--- config.mk ---
export PLATFORM = ihp-sg13g2
export DESIGN_NAME = calc_key_sequencer
export DESIGN_NICKNAME = d
export VERILOG_FILES = /design/src/rtl/calc_key_sequencer.sv
export SDC_FILE = /design/constraint.sdc
export NUM_CORES = 1
export LEC_CHECK = 0
export BUFFER_PORTS_ARGS = -buffer_cell sg13g2_buf_4
export CORE_UTILIZATION = 52
export CTS_CLUSTER_DIAMETER = 120
export DETAILED_ROUTE_END_ITERATION = 12
export PLACE_DENSITY = 0.8
export SYNTH_ARGS = -nofsm -noshare
export SYNTH_HDL_FRONTEND = slang
export SYNTH_SLANG_ARGS = --single-unit
export TNS_END_PERCENT = 20
--- constraint.sdc ---
create_clock -name clk -period 1.4 [get_ports clk]
set_input_delay 0.28 -clock clk [delete_from_list [all_inputs] [get_ports clk]]
set_output_delay 0.28 -clock clk [all_outputs]
set_load 0.03 [all_outputs]
--- src/rtl/calc_key_sequencer.sv ---
// calc_key_sequencer: assembles digit / operator / equals key tokens into calculator
// operands, lets the calculator settle, then holds the captured result for a consumer.
module calc_key_sequencer #(
  parameter int W_OPND        = 4,
  parameter int W_OPER        = 3,
  parameter int W_RES         = 8,
  parameter int SETTLE_CYCLES = 1
) (
  input  logic              clk,
  input  logic              rst,
  input  logic              key_valid,
  output logic              key_ready,
  input  logic [1:0]        key_type,
  input  logic [3:0]        key_data,
  output logic [W_OPND-1:0] calc_a,
  output logic [W_OPND-1:0] calc_b,
  output logic [W_OPER-1:0] calc_oper,
  input  logic [W_RES-1:0]  calc_out,
  output logic [W_RES-1:0]  result,
  output logic              result_valid,
  input  logic              result_ready,
  output logic              busy,
  output logic              err
);

  localparam int CNT_W = 4;
  localparam logic [CNT_W-1:0] SETTLE_LOAD = CNT_W'(SETTLE_CYCLES - 1);

  localparam logic [1:0] K_DIGIT  = 2'd0;
  localparam logic [1:0] K_OPER   = 2'd1;
  localparam logic [1:0] K_EQUALS = 2'd2;
  localparam logic [1:0] K_CLEAR  = 2'd3;

  typedef enum logic [2:0] {
    S_A    = 3'd0,
    S_OP   = 3'd1,
    S_B    = 3'd2,
    S_EQ   = 3'd3,
    S_EXEC = 3'd4,
    S_DONE = 3'd5
  } state_t;

  state_t             state_q, state_d;
  logic [W_OPND-1:0]  a_q, a_d;
  logic [W_OPND-1:0]  b_q, b_d;
  logic [W_OPER-1:0]  oper_q, oper_d;
  logic [W_RES-1:0]   result_q, result_d;
  logic               result_valid_q, result_valid_d;
  logic               err_q, err_d;
  logic [CNT_W-1:0]   cnt_q, cnt_d;

  logic               accept;
  logic [W_OPND-1:0]  digit;
  logic [W_OPER-1:0]  oper_code;

  assign key_ready = (state_q == S_A) || (state_q == S_OP) ||
                     (state_q == S_B) || (state_q == S_EQ);
  assign busy      = (state_q == S_EXEC) || (state_q == S_DONE);
  assign accept    = key_valid && key_ready;
  assign digit     = W_OPND'(key_data);
  assign oper_code = W_OPER'(key_data[2:0]);

  assign calc_a       = a_q;
  assign calc_b       = b_q;
  assign calc_oper    = oper_q;
  assign result       = result_q;
  assign result_valid = result_valid_q;
  assign err          = err_q;

  always_ff @(posedge clk or posedge rst) begin
    if (rst) begin
      state_q        <= S_A;
      a_q            <= '0;
      b_q            <= '0;
      oper_q         <= '0;
      result_q       <= '0;
      result_valid_q <= 1'b0;
      err_q          <= 1'b0;
      cnt_q          <= '0;
    end else begin
      state_q        <= state_d;
      a_q            <= a_d;
      b_q            <= b_d;
      oper_q         <= oper_d;
      result_q       <= result_d;
      result_valid_q <= result_valid_d;
      err_q          <= err_d;
      cnt_q          <= cnt_d;
    end
  end

  always_comb begin
    state_d        = state_q;
    a_d            = a_q;
    b_d            = b_q;
    oper_d         = oper_q;
    result_d       = result_q;
    result_valid_d = result_valid_q;
    err_d          = 1'b0;
    cnt_d          = cnt_q;

    // An illegal token is consumed but only raises err; nothing else moves.
    if (accept) begin
      if (key_type == K_CLEAR) begin
        a_d     = '0;
        b_d     = '0;
        oper_d  = '0;
        state_d = S_A;
      end else if (key_type == K_OPER && key_data[3]) begin
        err_d = 1'b1;
      end else begin
        case (state_q)
          S_A: begin
            if (key_type == K_DIGIT) begin
              a_d     = digit;
              state_d = S_OP;
            end else begin
              err_d = 1'b1;
            end
          end
          S_OP: begin
            if (key_type == K_DIGIT) begin
              a_d = digit;
            end else if (key_type == K_OPER) begin
              oper_d  = oper_code;
              state_d = S_B;
            end else begin
              err_d = 1'b1;
            end
          end
          S_B: begin
            if (key_type == K_DIGIT) begin
              b_d     = digit;
              state_d = S_EQ;
            end else begin
              err_d = 1'b1;
            end
          end
          S_EQ: begin
            if (key_type == K_DIGIT) begin
              b_d = digit;
            end else if (key_type == K_EQUALS) begin
              cnt_d   = SETTLE_LOAD;
              state_d = S_EXEC;
            end else begin
              err_d = 1'b1;
            end
          end
          default: ;
        endcase
      end
    end

    // Operands stay frozen while the calculator settles and while the result waits.
    case (state_q)
      S_EXEC: begin
        if (cnt_q == '0) begin
          result_d       = calc_out;
          result_valid_d = 1'b1;
          state_d        = S_DONE;
        end else begin
          cnt_d = cnt_q - 1'b1;
        end
      end
      S_DONE: begin
        if (result_ready) begin
          result_valid_d = 1'b0;
          state_d        = S_A;
        end
      end
      default: ;
    endcase
  end

endmodule

==> metrics.md, run 1 <==
| Metric | Value |
|---|---|
| Vias per cell | 6.48 |
| Die W | 104 um |
| Worst hold path type | primary input to flip-flop |
| LEAKAGE | 105 nW |
| Commonest non-fill, non-tap cells in the layout | buf_4 (40), dfrbpq_1 (28), o21ai_1 (20) |
| Post-cts resize count | 0 |
| Die area | 0.0109 sq mm |
| Max stage delay cell, worst path | dfrbpq_1 |
| Clock power share | 0.078 |
| CP Capture Type | flip-flop |
| Commonest non-fill, non-tap cell in the layout | buf_4 |
| Total grt overflow | 0 |
| Per-cell routed wire length | 26.0 um |
| Clock Sinks | 28 |
| Pins over their fanout limit | 0 |
| Net Switching | 0.887 mW |
| Metal4 wire length | 144 um |
| I/O pin total | 41 |
| Metal3 wire length | 2.07 mm |
| FF/Latch Area | 0.00137 sq mm |
| Synthesized instance count | 136 |
| Routed wire length | 4.81 mm |
| Syn_area_per_cell | 18.3 sq um |
| Peak supply drop | 11,600 uV |
| Power Density | 950 mW/mm^2 |
| Sequential element share of the synthesized area | 0.550 |
| Setup bufs post-CTS | 0 |
| Unique masters post-synth | 25 |
| DRC violations left | 0 |
| Data required, critical path | 1500 ps |
| Metal2 layer wirelength in the final routing | 2.59 mm |
| Core area | 0.00441 sq mm |
| FF+latch count, synth | 28 |
| Finished Core Util | 0.705 |
| Port Buffers | 40 |
| Largest net degree at the start of global routing | 9 |
| Vias in the first global route | 1,176 |
| Remaining antenna violation count after routing | 0 |
| Fin Setup TNS | 0 ps |
| Final setup viols | 0 |
| CP Data Arrival Time | 1270 ps |
| Filler cells | 202 |
| Reg clk slew, reported paths | 80 ps |
| All-Layer GR Usage | 0.0645 |
| CTS tree | built |
| Switching part of the total | 0.300 |
| TAP cells | 0 |
| TritonCTS Buffers | 5 |
| Initial Util | 0.565 |
| Skew-Pair Late Insertion Delay | 220 ps |
| RSZ-0062 raised after global routing | false |
| Row cnt | 17 |
| ANT cells | 0 |
| Fin crit period | 1170 ps |
| CP Cell Sequence | nor2b_2 -> nand2b_2 -> nor2_2 -> mux2_1 |
| Fmax | 0.855 GHz |
| Max_slew headroom | 0.895 |
| Crit path launch type | flip-flop |
| Syn. warnings | 1 |
| Final Cycle Share | 0.835 |
| Drt pass-1 iters | 4 |
| Combinational Power Share | 0.365 |
| Drt first-iter violations | 73 |
| Initial antenna violation count | 0 |
| Fin Clk Skew | 6.66 ps |
| Multi-input gate area | 0.00101 sq mm |
| Hpwl dp | 3.89 mm |
| First-pass GRT wire length | 7.51 mm |
| Die Ht | 104 um |
| Part of the power in registers | 0.557 |
| Htree depth | 2 |
| Crit path max fanout | 8 |
| Routed vias | 1,199 |
| Top FF cell, synth | dfrbpq_1 |
| Status | finished clean |
| CTS Hold Bufs | 0 |
| Largest stage delay, worst path | 260 ps |
| Slew Viols, Final | 0 |
| Setup CP Type | flip-flop to flip-flop |
| Final hold slack | 249 ps |
| Cell-internal power | 2.07 mW |
| Gp weighted congestion | 0.482 |
| Final net count | 205 |
| Power Total | 2.95 mW |
| Synth Net Count | 154 |
| Hold Fails Final Rpt | 0 |
| Area grow syn2layout | 24.8% |
| Worst-margin pin slew | 263 ps |
| CTS max path bufs | 2 |
| # Max-Cap Violations | 0 |
| Cell Area, Synth | 0.00249 sq mm |
| Layout cell share with drive strength beyond 1 | 0.281 |
| Root Buffer | buf_2 |
per-stage QoR:
stage / worst slack [ps] / cells / instance area (sq um)
CTS: 214 / 185 / 3110
global placement: 293 / 180 / 3070
detailed placement: 232 / 180 / 3070
floorplan: 297 / 136 / 2490
finish: 230 / 185 / 3110
global route: 105 / 185 / 3110
critical path, delay by kind of cell, from the launching register on:
family        cells  cell delay [ps]
mux               1              220
flops             1              260
simple gates      3              570
state kept, by name, summed over array words and instances (netlist names):
name          flops
calc_b            4
calc_a            4
result_valid      1
result            8
calc_oper         3
err               1
state_q           3
cnt_q             4
power by group through the flow:
stage	clock, mW	combinational [mW]	sequential, mW
final	0.232	1.08	1.65
after global routing	0.259	1.16	1.67
after CTS	0.235	1.09	1.65
after detailed placement	0	1.08	1.68
after global placement	0	1.06	1.66
after floorplan	0	0.455	1.85
synthesized netlist by cell type, types with 2 or more instances:
library cell / count / area share
a21o_1: 2 / 0.010
a21oi_1: 6 / 0.022
a22oi_1: 11 / 0.048
buf_1: 2 / 0.0058
buf_2: 2 / 0.0073
buf_8: 2 / 0.019
dfrbpq_1: 28 / 0.55
inv_1: 6 / 0.013
mux2_1: 9 / 0.066
nand2_1: 16 / 0.047
nand2b_1: 4 / 0.015
nand3_1: 3 / 0.011
nand3b_1: 4 / 0.020
nand4_1: 3 / 0.013
nor2_1: 3 / 0.0087
nor2b_1: 3 / 0.011
nor2b_2: 3 / 0.015
nor3_1: 3 / 0.011
o21ai_1: 20 / 0.073
logic make-up (layout without fill, tap and decap cells):
kind of cell | after synthesis | in the layout | synth area share
AND/OR/NAND/NOR | 48 | 48 | 0.186
multiplexers | 9 | 9 | 0.0655
buffers and inverters | 12 | 61 | 0.0451
flip-flops | 28 | 28 | 0.550
AO/OA/AOI/OAI | 39 | 39 | 0.153
routing by layer:
layer | GRT usage | vias up | share of wire
Metal3 | 0.0993 | 28 | 0.43
Metal1 | - | 607 | -
Metal2 | 0.167 | 564 | 0.54
Metal5 | 0 | - | 0
Metal4 | 0.000451 | 0 | 0.030
worst paths after layout:
| kind | start | end | slack (ps) | cells past startpoint |
|---|---|---|---|---|
| min in group asynchronous | rst | calc_b[0] | 390 | 2 |
| max in group asynchronous | rst | cnt_q[0] | 710 | 3 |
| hold reg to reg | result_valid | result_valid | 310 | 2 |
| setup / recovery | state_q[2] | result[3] | 230 | 4 |
| setup reg to reg | state_q[2] | result[3] | 230 | 4 |
| hold / removal | calc_out[6] | result[6] | 250 | 2 |
area by class of cell:
type                    instances  area share
clock buffers                   5      0.0146
flip-flops and latches         28       0.441
repair buffers                 50       0.210
inverters                       6      0.0105
multi-input cells              96       0.324
(Power assumes the default switching activity.)
==> inputs of run 2 (changes only) <==
CORE_UTILIZATION = 47   (was 52)
PLACE_DENSITY = 0.76   (was 0.8)
clock period = 0.95 ns   (was 1.4 ns; I/O delays follow)
==> metrics.md, run 2 (synthesized netlist as in run 1, its figures left out) <==
| Metric | Value |
|---|---|
| Die W | 108 um (+3.4%) |
| Final setup viols | 0 (unchanged) |
| Total grt overflow | 0 (unchanged) |
| Hold EP | result[1] |
| Skew-Pair Late Insertion Delay | 200 ps (-20 ps) |
| Root Buffer | buf_4 |
| Power Density | 1400 mW/mm^2 (+47%) |
| Worst-margin pin slew | 226 ps (-37.6 ps) |
| Drt first-iter violations | 114 (+56%) |
| Die area | 0.0116 sq mm (+7.0%) |
| R2r startpoint | state_q[2] |
| Fin crit period | 945 ps |
| Pins over their fanout limit | 0 (unchanged) |
| Cells on Worst Hold Path | 2 (unchanged) |
| Remaining antenna violation count after routing | 0 (unchanged) |
| Slew Viols, Final | 0 (unchanged) |
| Max FFs per register | 8 (unchanged) |
| I/O pin total | 41 (unchanged) |
| CTS max path bufs | 2 (unchanged) |
| Hold Fails Final Rpt | 0 (unchanged) |
| Setup CP Type | flip-flop to output pin |
| Drt pass-1 iters | 4 (unchanged) |
| Commonest non-fill, non-tap cell in the layout | buf_4 |
| All-Layer GR Usage | 0.0668 (+0.00230) |
| Layout cell share with drive strength beyond 1 | 0.317 (+0.0360) |
| Crit path max fanout | 6 (-2) |
| Clock Sinks | 28 (unchanged) |
| Status | finished clean |
| FF/Latch Area | 0.00138 sq mm (+0.66%) |
| Fmax | 1.06 GHz |
| Metal4 Resource Use GR | 0 (-0.000451) |
| First-pass GRT wire length | 8.36 mm (+11%) |
| Fin Setup TNS | 0 ps (unchanged) |
| Largest net degree at the start of global routing | 9 (unchanged) |
| Metal3 Use GR | 0.0973 (-0.00204) |
| Vias in the first global route | 1,272 (+8.2%) |
| Final hold slack | 182 ps (-66.8 ps) |
| Vias per cell | 6.19 (-4.6%) |
| Routed wire length | 5.26 mm (+9.4%) |
| CTS tree | built |
| Crit path launch type | flip-flop |
| # Max-Cap Violations | 0 (unchanged) |
| Peak supply drop | 12,200 uV (+5.0%) |
| CP Capture Type | output pin |
| Fin Clk Skew | 4.99 ps (-1.68 ps) |
| TAP cells | 0 (unchanged) |
| Multi-input gate area | 0.00102 sq mm (+1.3%) |
| Initial antenna violation count | 0 (unchanged) |
| CTS Hold Bufs | 0 (unchanged) |
| Top delay family on crit path | flip-flops |
| Reg-to-reg setup timing slack | 10 ps (-220 ps) |
| Row cnt | 18 (+1) |
| Final Cycle Share | 0.995 |
| Initial Util | 0.506 (-0.0597) |
| Port Buffers | 40 (unchanged) |
| CP Data Arrival Time | 760 ps (-510 ps) |
| Crit path buf inv count | 2 (+2) |
| R2R Path End | cnt_q[1] |
| Commonest non-fill, non-tap cells in the layout | buf_4 (44), buf_1 (24), dfrbpq_1 (23) |
| Hpwl dp | 4.04 mm (+4.0%) |
| Worst hold path type | primary input to flip-flop |
| Die Ht | 108 um (+3.4%) |
| Final net count | 222 (+8.3%) |
| Most used routing layer | Metal2 |
| Power Total | 4.66 mW (+58%) |
| TritonCTS Buffers | 5 (unchanged) |
| Core area | 0.00493 sq mm (+12%) |
| Reg clk slew, reported paths | 50 ps (-30 ps) |
| Worst min-delay path startpoint | calc_out[1] |
| Max stage delay cell, worst path | dfrbpq_2 |
| Routed vias | 1,268 (+5.8%) |
| Htree depth | 2 (unchanged) |
| Number of cells on the worst reg-to-reg path | 5 (+1) |
| Per-cell routed wire length | 25.7 um (-1.3%) |
| Max_slew headroom | 0.910 (+0.0150) |
| LEAKAGE | 126 nW (+21%) |
| Largest stage delay, worst path | 230 ps (-30 ps) |
| Data required, critical path | 760 ps (-740 ps) |
| Gp weighted congestion | 0.480 (-0.54%) |
| CP Cell Sequence | nor2b_2 -> buf_2 -> buf_8 |
| Area grow syn2layout | 34.0% |
| Filler cells | 229 (+13%) |
| Global Route Metal2 Usage | 0.180 (+0.0132) |
| DRC violations left | 0 (unchanged) |
| ANT cells | 0 (unchanged) |
| RSZ-0062 raised after global routing | true |
==> run 2: worst max-delay path by stage <==
stage,from,endpoint,slack [ps],cells after the start
final,state_q[2],busy,5,3
after CTS,state_q[2],busy,7,3
after global routing,state_q[0],cnt_q[0],-30,5
after detailed placement,state_q[2],result[3],-90,4
after global placement,state_q[2],result[2],-10,4
after floorplan,state_q[2],result[0],-130,4
==> run 2: worst register-to-register path, delay by kind of cell (launching register included) <==
family                 cells  stage delay, ps
buffers and inverters      1             120
AOI/OAI and AO/OA          1             120
and+or+nand+nor            2             230
muxes                      1             150
DFF                        1             230
==> run 2: repair_timing <==
action,in CTS,in global routing
pin swaps,1,6
gates resized for setup,3,5
hold endpoints to repair,0,0
endpoints found under the setup margin,10,22
setup buffers,1,5
==> run 2: final cells by class <==
class | count | area share
flip-flops and latches | 28 | 0.413
multi-input cells | 96 | 0.306
repair buffers | 67 | 0.243
clock buffers | 8 | 0.0282
inverters | 6 | 0.00978
==> run 2: power by group <==
group          switching (mW)  internal (mW)
Sequential              0.220           2.22
Clock                   0.245          0.230
Combinational           0.902          0.845
Total                    1.37           3.29
==> run 2: per-stage QoR <==
stage,cell area [sq um],utilization,std cells,worst slack [ps]
CTS,3290,0.667,200,6.74
detailed placement,3150,0.639,191,-92.5
global placement,3150,0.639,191,-13.2
finish,3340,0.677,205,4.51
global route,3340,0.677,205,-33.3
floorplan,2490,-,136,-126
==> run 2: metal layers <==
layer / vias up / routed length (um) / part of all wire
Metal1: 646 / - / -
Metal3: 38 / 2310 / 0.44
Metal4: 0 / 233 / 0.044
Metal5: - / 0 / 0
Metal2: 584 / 2720 / 0.52
==> inputs of run 3 (changes only) <==
ABC_AREA = 1   (was unset)
==> metrics.md, run 3 <==
| Metric | Value |
|---|---|
| Power Total | 5.28 mW (+13%) |
| Gp weighted congestion | 0.492 (+2.7%) |
| Htree depth | 2 (unchanged) |
| Die Ht | 108 um (about the same) |
| Final Cycle Share | 0.993 (-0.00267) |
| Routed vias | 1,269 (+0.079%) |
| FF+latch count, synth | 28 (unchanged) |
| Worst-margin pin slew | 205 ps (-20.9 ps) |
| All-Layer GR Usage | 0.0604 (-0.00635) |
| Status | finished clean |
| Crit path to | cnt_q[0] |
| Final net count | 249 (+12%) |
| RSZ-0062 raised after global routing | true |
| Syn. warnings | 1 (unchanged) |
| Skew-Pair Late Insertion Delay | 200 ps (about the same) |
| Vias per cell | 5.47 (-12%) |
| First-pass GRT wire length | 7.66 mm (-8.4%) |
| Remaining antenna violation count after routing | 0 (unchanged) |
| Die W | 108 um (about the same) |
| Synthesized instance count | 149 (+9.6%) |
| Metal2 layer wirelength in the final routing | 2.63 mm (-3.2%) |
| Most instantiated library cell after synthesis | nand2_1 |
| Drt first-iter violations | 60 (-47%) |
| Core area | 0.00493 sq mm (unchanged) |
| Filler cells | 226 (-1.3%) |
| Syn_area_per_cell | 16.8 sq um (-8.6%) |
| CP Capture Type | flip-flop |
| Initial Util | 0.506 (+0.000736) |
| Vias in the first global route | 1,341 (+5.4%) |
| Total grt overflow | 0 (unchanged) |
| DRC violations left | 0 (unchanged) |
| Crit path max fanout | 3 (-3) |
| Layout cell share with drive strength beyond 1 | 0.328 (+0.0105) |
| I/O pin total | 41 (unchanged) |
| Slew Viols, Final | 0 (unchanged) |
| Area grow syn2layout | 38.3% |
| TAP cells | 0 (unchanged) |
| Initial antenna violation count | 0 (unchanged) |
| Hpwl dp | 4.00 mm (-0.98%) |
| CTS tree | built |
| Crit path launch type | flip-flop |
| Top cell type's share of synthesized area | 0.549 (-0.000892) |
| Top FF cell, synth | dfrbpq_1 |
| Largest net degree at the start of global routing | 9 (unchanged) |
| Row cnt | 18 (unchanged) |
| Metal3 Use GR | 0.0973 (unchanged) |
| PnR worst setup slack | 7.05 ps (+2.54 ps) |
| Max_slew headroom | 0.918 (+0.00836) |
| R2r startpoint | state_q[0] |
| R2R Path End | cnt_q[0] |
| Global Route Metal2 Usage | 0.151 (-0.0292) |
| Metal3 wire length | 2.27 mm (-1.6%) |
| Synth area leader | dfrbpq_1 |
| Port Buffers | 40 (unchanged) |
| Fin crit period | 943 ps (-2.54 ps) |
| Reg-to-reg setup timing slack | 7 ps (about the same) |
| Fin Clk Skew | 2.13 ps (-2.86 ps) |
| Die area | 0.0116 sq mm (+0.10%) |
| Dpl cells | 213 (+12%) |
| Synth top area cells | dfrbpq_1 (55%), nand2_1 (12%), mux2_1 (5.8%) |
| Peak supply drop | 11,300 uV (-6.9%) |
| # Max-Cap Violations | 0 (unchanged) |
| Metal4 Resource Use GR | 0 (unchanged) |
| Per-cell routed wire length | 21.7 um (-15%) |
| Fmax | 1.06 GHz (+0.27%) |
| Clock Sinks | 28 (unchanged) |
| Setup CP Type | flip-flop to flip-flop |
| Beginning of the critical path | state_q[0] |
| Cell Area, Synth | 0.00250 sq mm (+0.15%) |
| Max FFs per register | 8 (unchanged) |
| Pins over their fanout limit | 0 (unchanged) |
| LEAKAGE | 121 nW (-4.2%) |
| Power Density | 1530 mW/mm^2 (+9.6%) |
| Reg clk slew, reported paths | 50 ps (about the same) |
| Final setup viols | 0 (unchanged) |
| Unique masters post-synth | 24 (-4.0%) |
| Sequential element share of the synthesized area | 0.549 (-0.000892) |
| Commonest cells post-synth | nand2_1 (40), dfrbpq_1 (28), o21ai_1 (15), inv_1 (12), nor2_1 (12) |
| Synth Net Count | 167 (+8.4%) |
| Setup WS pre-CTS | -49.1 ps (+43.4 ps) |
| Data required, critical path | 1030 ps (+270 ps) |
| CP Data Arrival Time | 1020 ps (+260 ps) |
| Metal4 wire length | 135 um (-42%) |
| Most used routing layer | Metal2 |
| Root Buffer | buf_4 |
| TritonCTS Buffers | 5 (unchanged) |
| Commonest non-fill, non-tap cell in the layout | buf_4 |
| Number of cells on the worst reg-to-reg path | 7 (+2) |
| CTS Hold Bufs | 0 (unchanged) |
| CTS max path bufs | 2 (unchanged) |
| Drt pass-1 iters | 4 (unchanged) |
| ANT cells | 0 (unchanged) |
| Commonest non-fill, non-tap cells in the layout | buf_4 (45), nand2_1 (37), buf_1 (32) |
| Routed wire length | 5.04 mm (-4.2%) |
| Hold Fails Final Rpt | 0 (unchanged) |
| Worst hold path type | primary input to flip-flop |
| Post-Layout Cell Count | 232 (+13%) |
[run 3: cell types whose count changed in the layout (fill, tap and decap cells not counted), moves of 3 or more]
cell,change
inv_1,+5
a22oi_1,-11
nand4_1,-3
nand2_2,+5
nor2_1,+5
nand2_1,+21
nor2b_2,-3
nor2_2,+6
nand3_1,+4
buf_1,+8
nand3b_1,-3
o21ai_1,-5
[run 3: repair_timing]
action                     CTS  global route
gates resized for setup      2            14
setup buffers                2             9
pin swaps                    2             8
setup endpoints to repair    9            26
[run 3: power breakdown]
| group | internal, mW | switching (mW) |
|---|---|---|
| registers | 2.36 | 0.234 |
| clock network | 0.230 | 0.249 |
| logic | 1.04 | 1.16 |
[run 3: worst max-delay path: stages (launching register included)]
cell and delay, ps:
dfrbpq_2 210, inv_4 30, nor2_2 70, buf_1 100, nand2_2 60, o21ai_1 170, buf_1 120, a21oi_1 60
[run 3: final cells by class]
type	count	area, sq um	share of cell area
multi-input cells	103	976	0.283
inverters	15	103	0.0300
clock buffers	8	94.3	0.0273
flip-flops and latches	28	1380	0.399
repair buffers	78	902	0.261
[run 3: metal layers]
metal / part of all wire / up-vias
Metal4: 0.027 / 0
Metal3: 0.45 / 30
Metal2: 0.52 / 571
Metal5: 0 / -
Metal1: - / 668
[run 3: per-stage QoR]
step	util	cell area, sq um	TNS (ps)	hold WS [ps]
floorplan	-	2500	-553	270
detailed placement	0.653	3220	-234	285
global route	0.700	3450	-441	163
finish	0.700	3450	0	179
CTS	0.676	3330	-3.90	174
global placement	0.653	3220	-130	277
[run 3: cells by family after synthesis]
group,share of synthesized area
and+or+nand+nor,0.238
DFF,0.549
AOI/OAI and AO/OA,0.0814
buffers and inverters,0.0727
muxes,0.0581
[run 3: how the worst min path moves through the flow]
stage	start	end	slack, ps	depth (start not counted)
after CTS	calc_out[7]	result[7]	170	2
after global placement	cnt_q[3]	cnt_q[2]	280	2
after floorplan	cnt_q[3]	cnt_q[3]	270	2
after global routing	calc_out[2]	result[2]	160	2
after detailed placement	calc_a[0]	calc_a[0]	290	2
final	calc_out[7]	result[7]	180	2
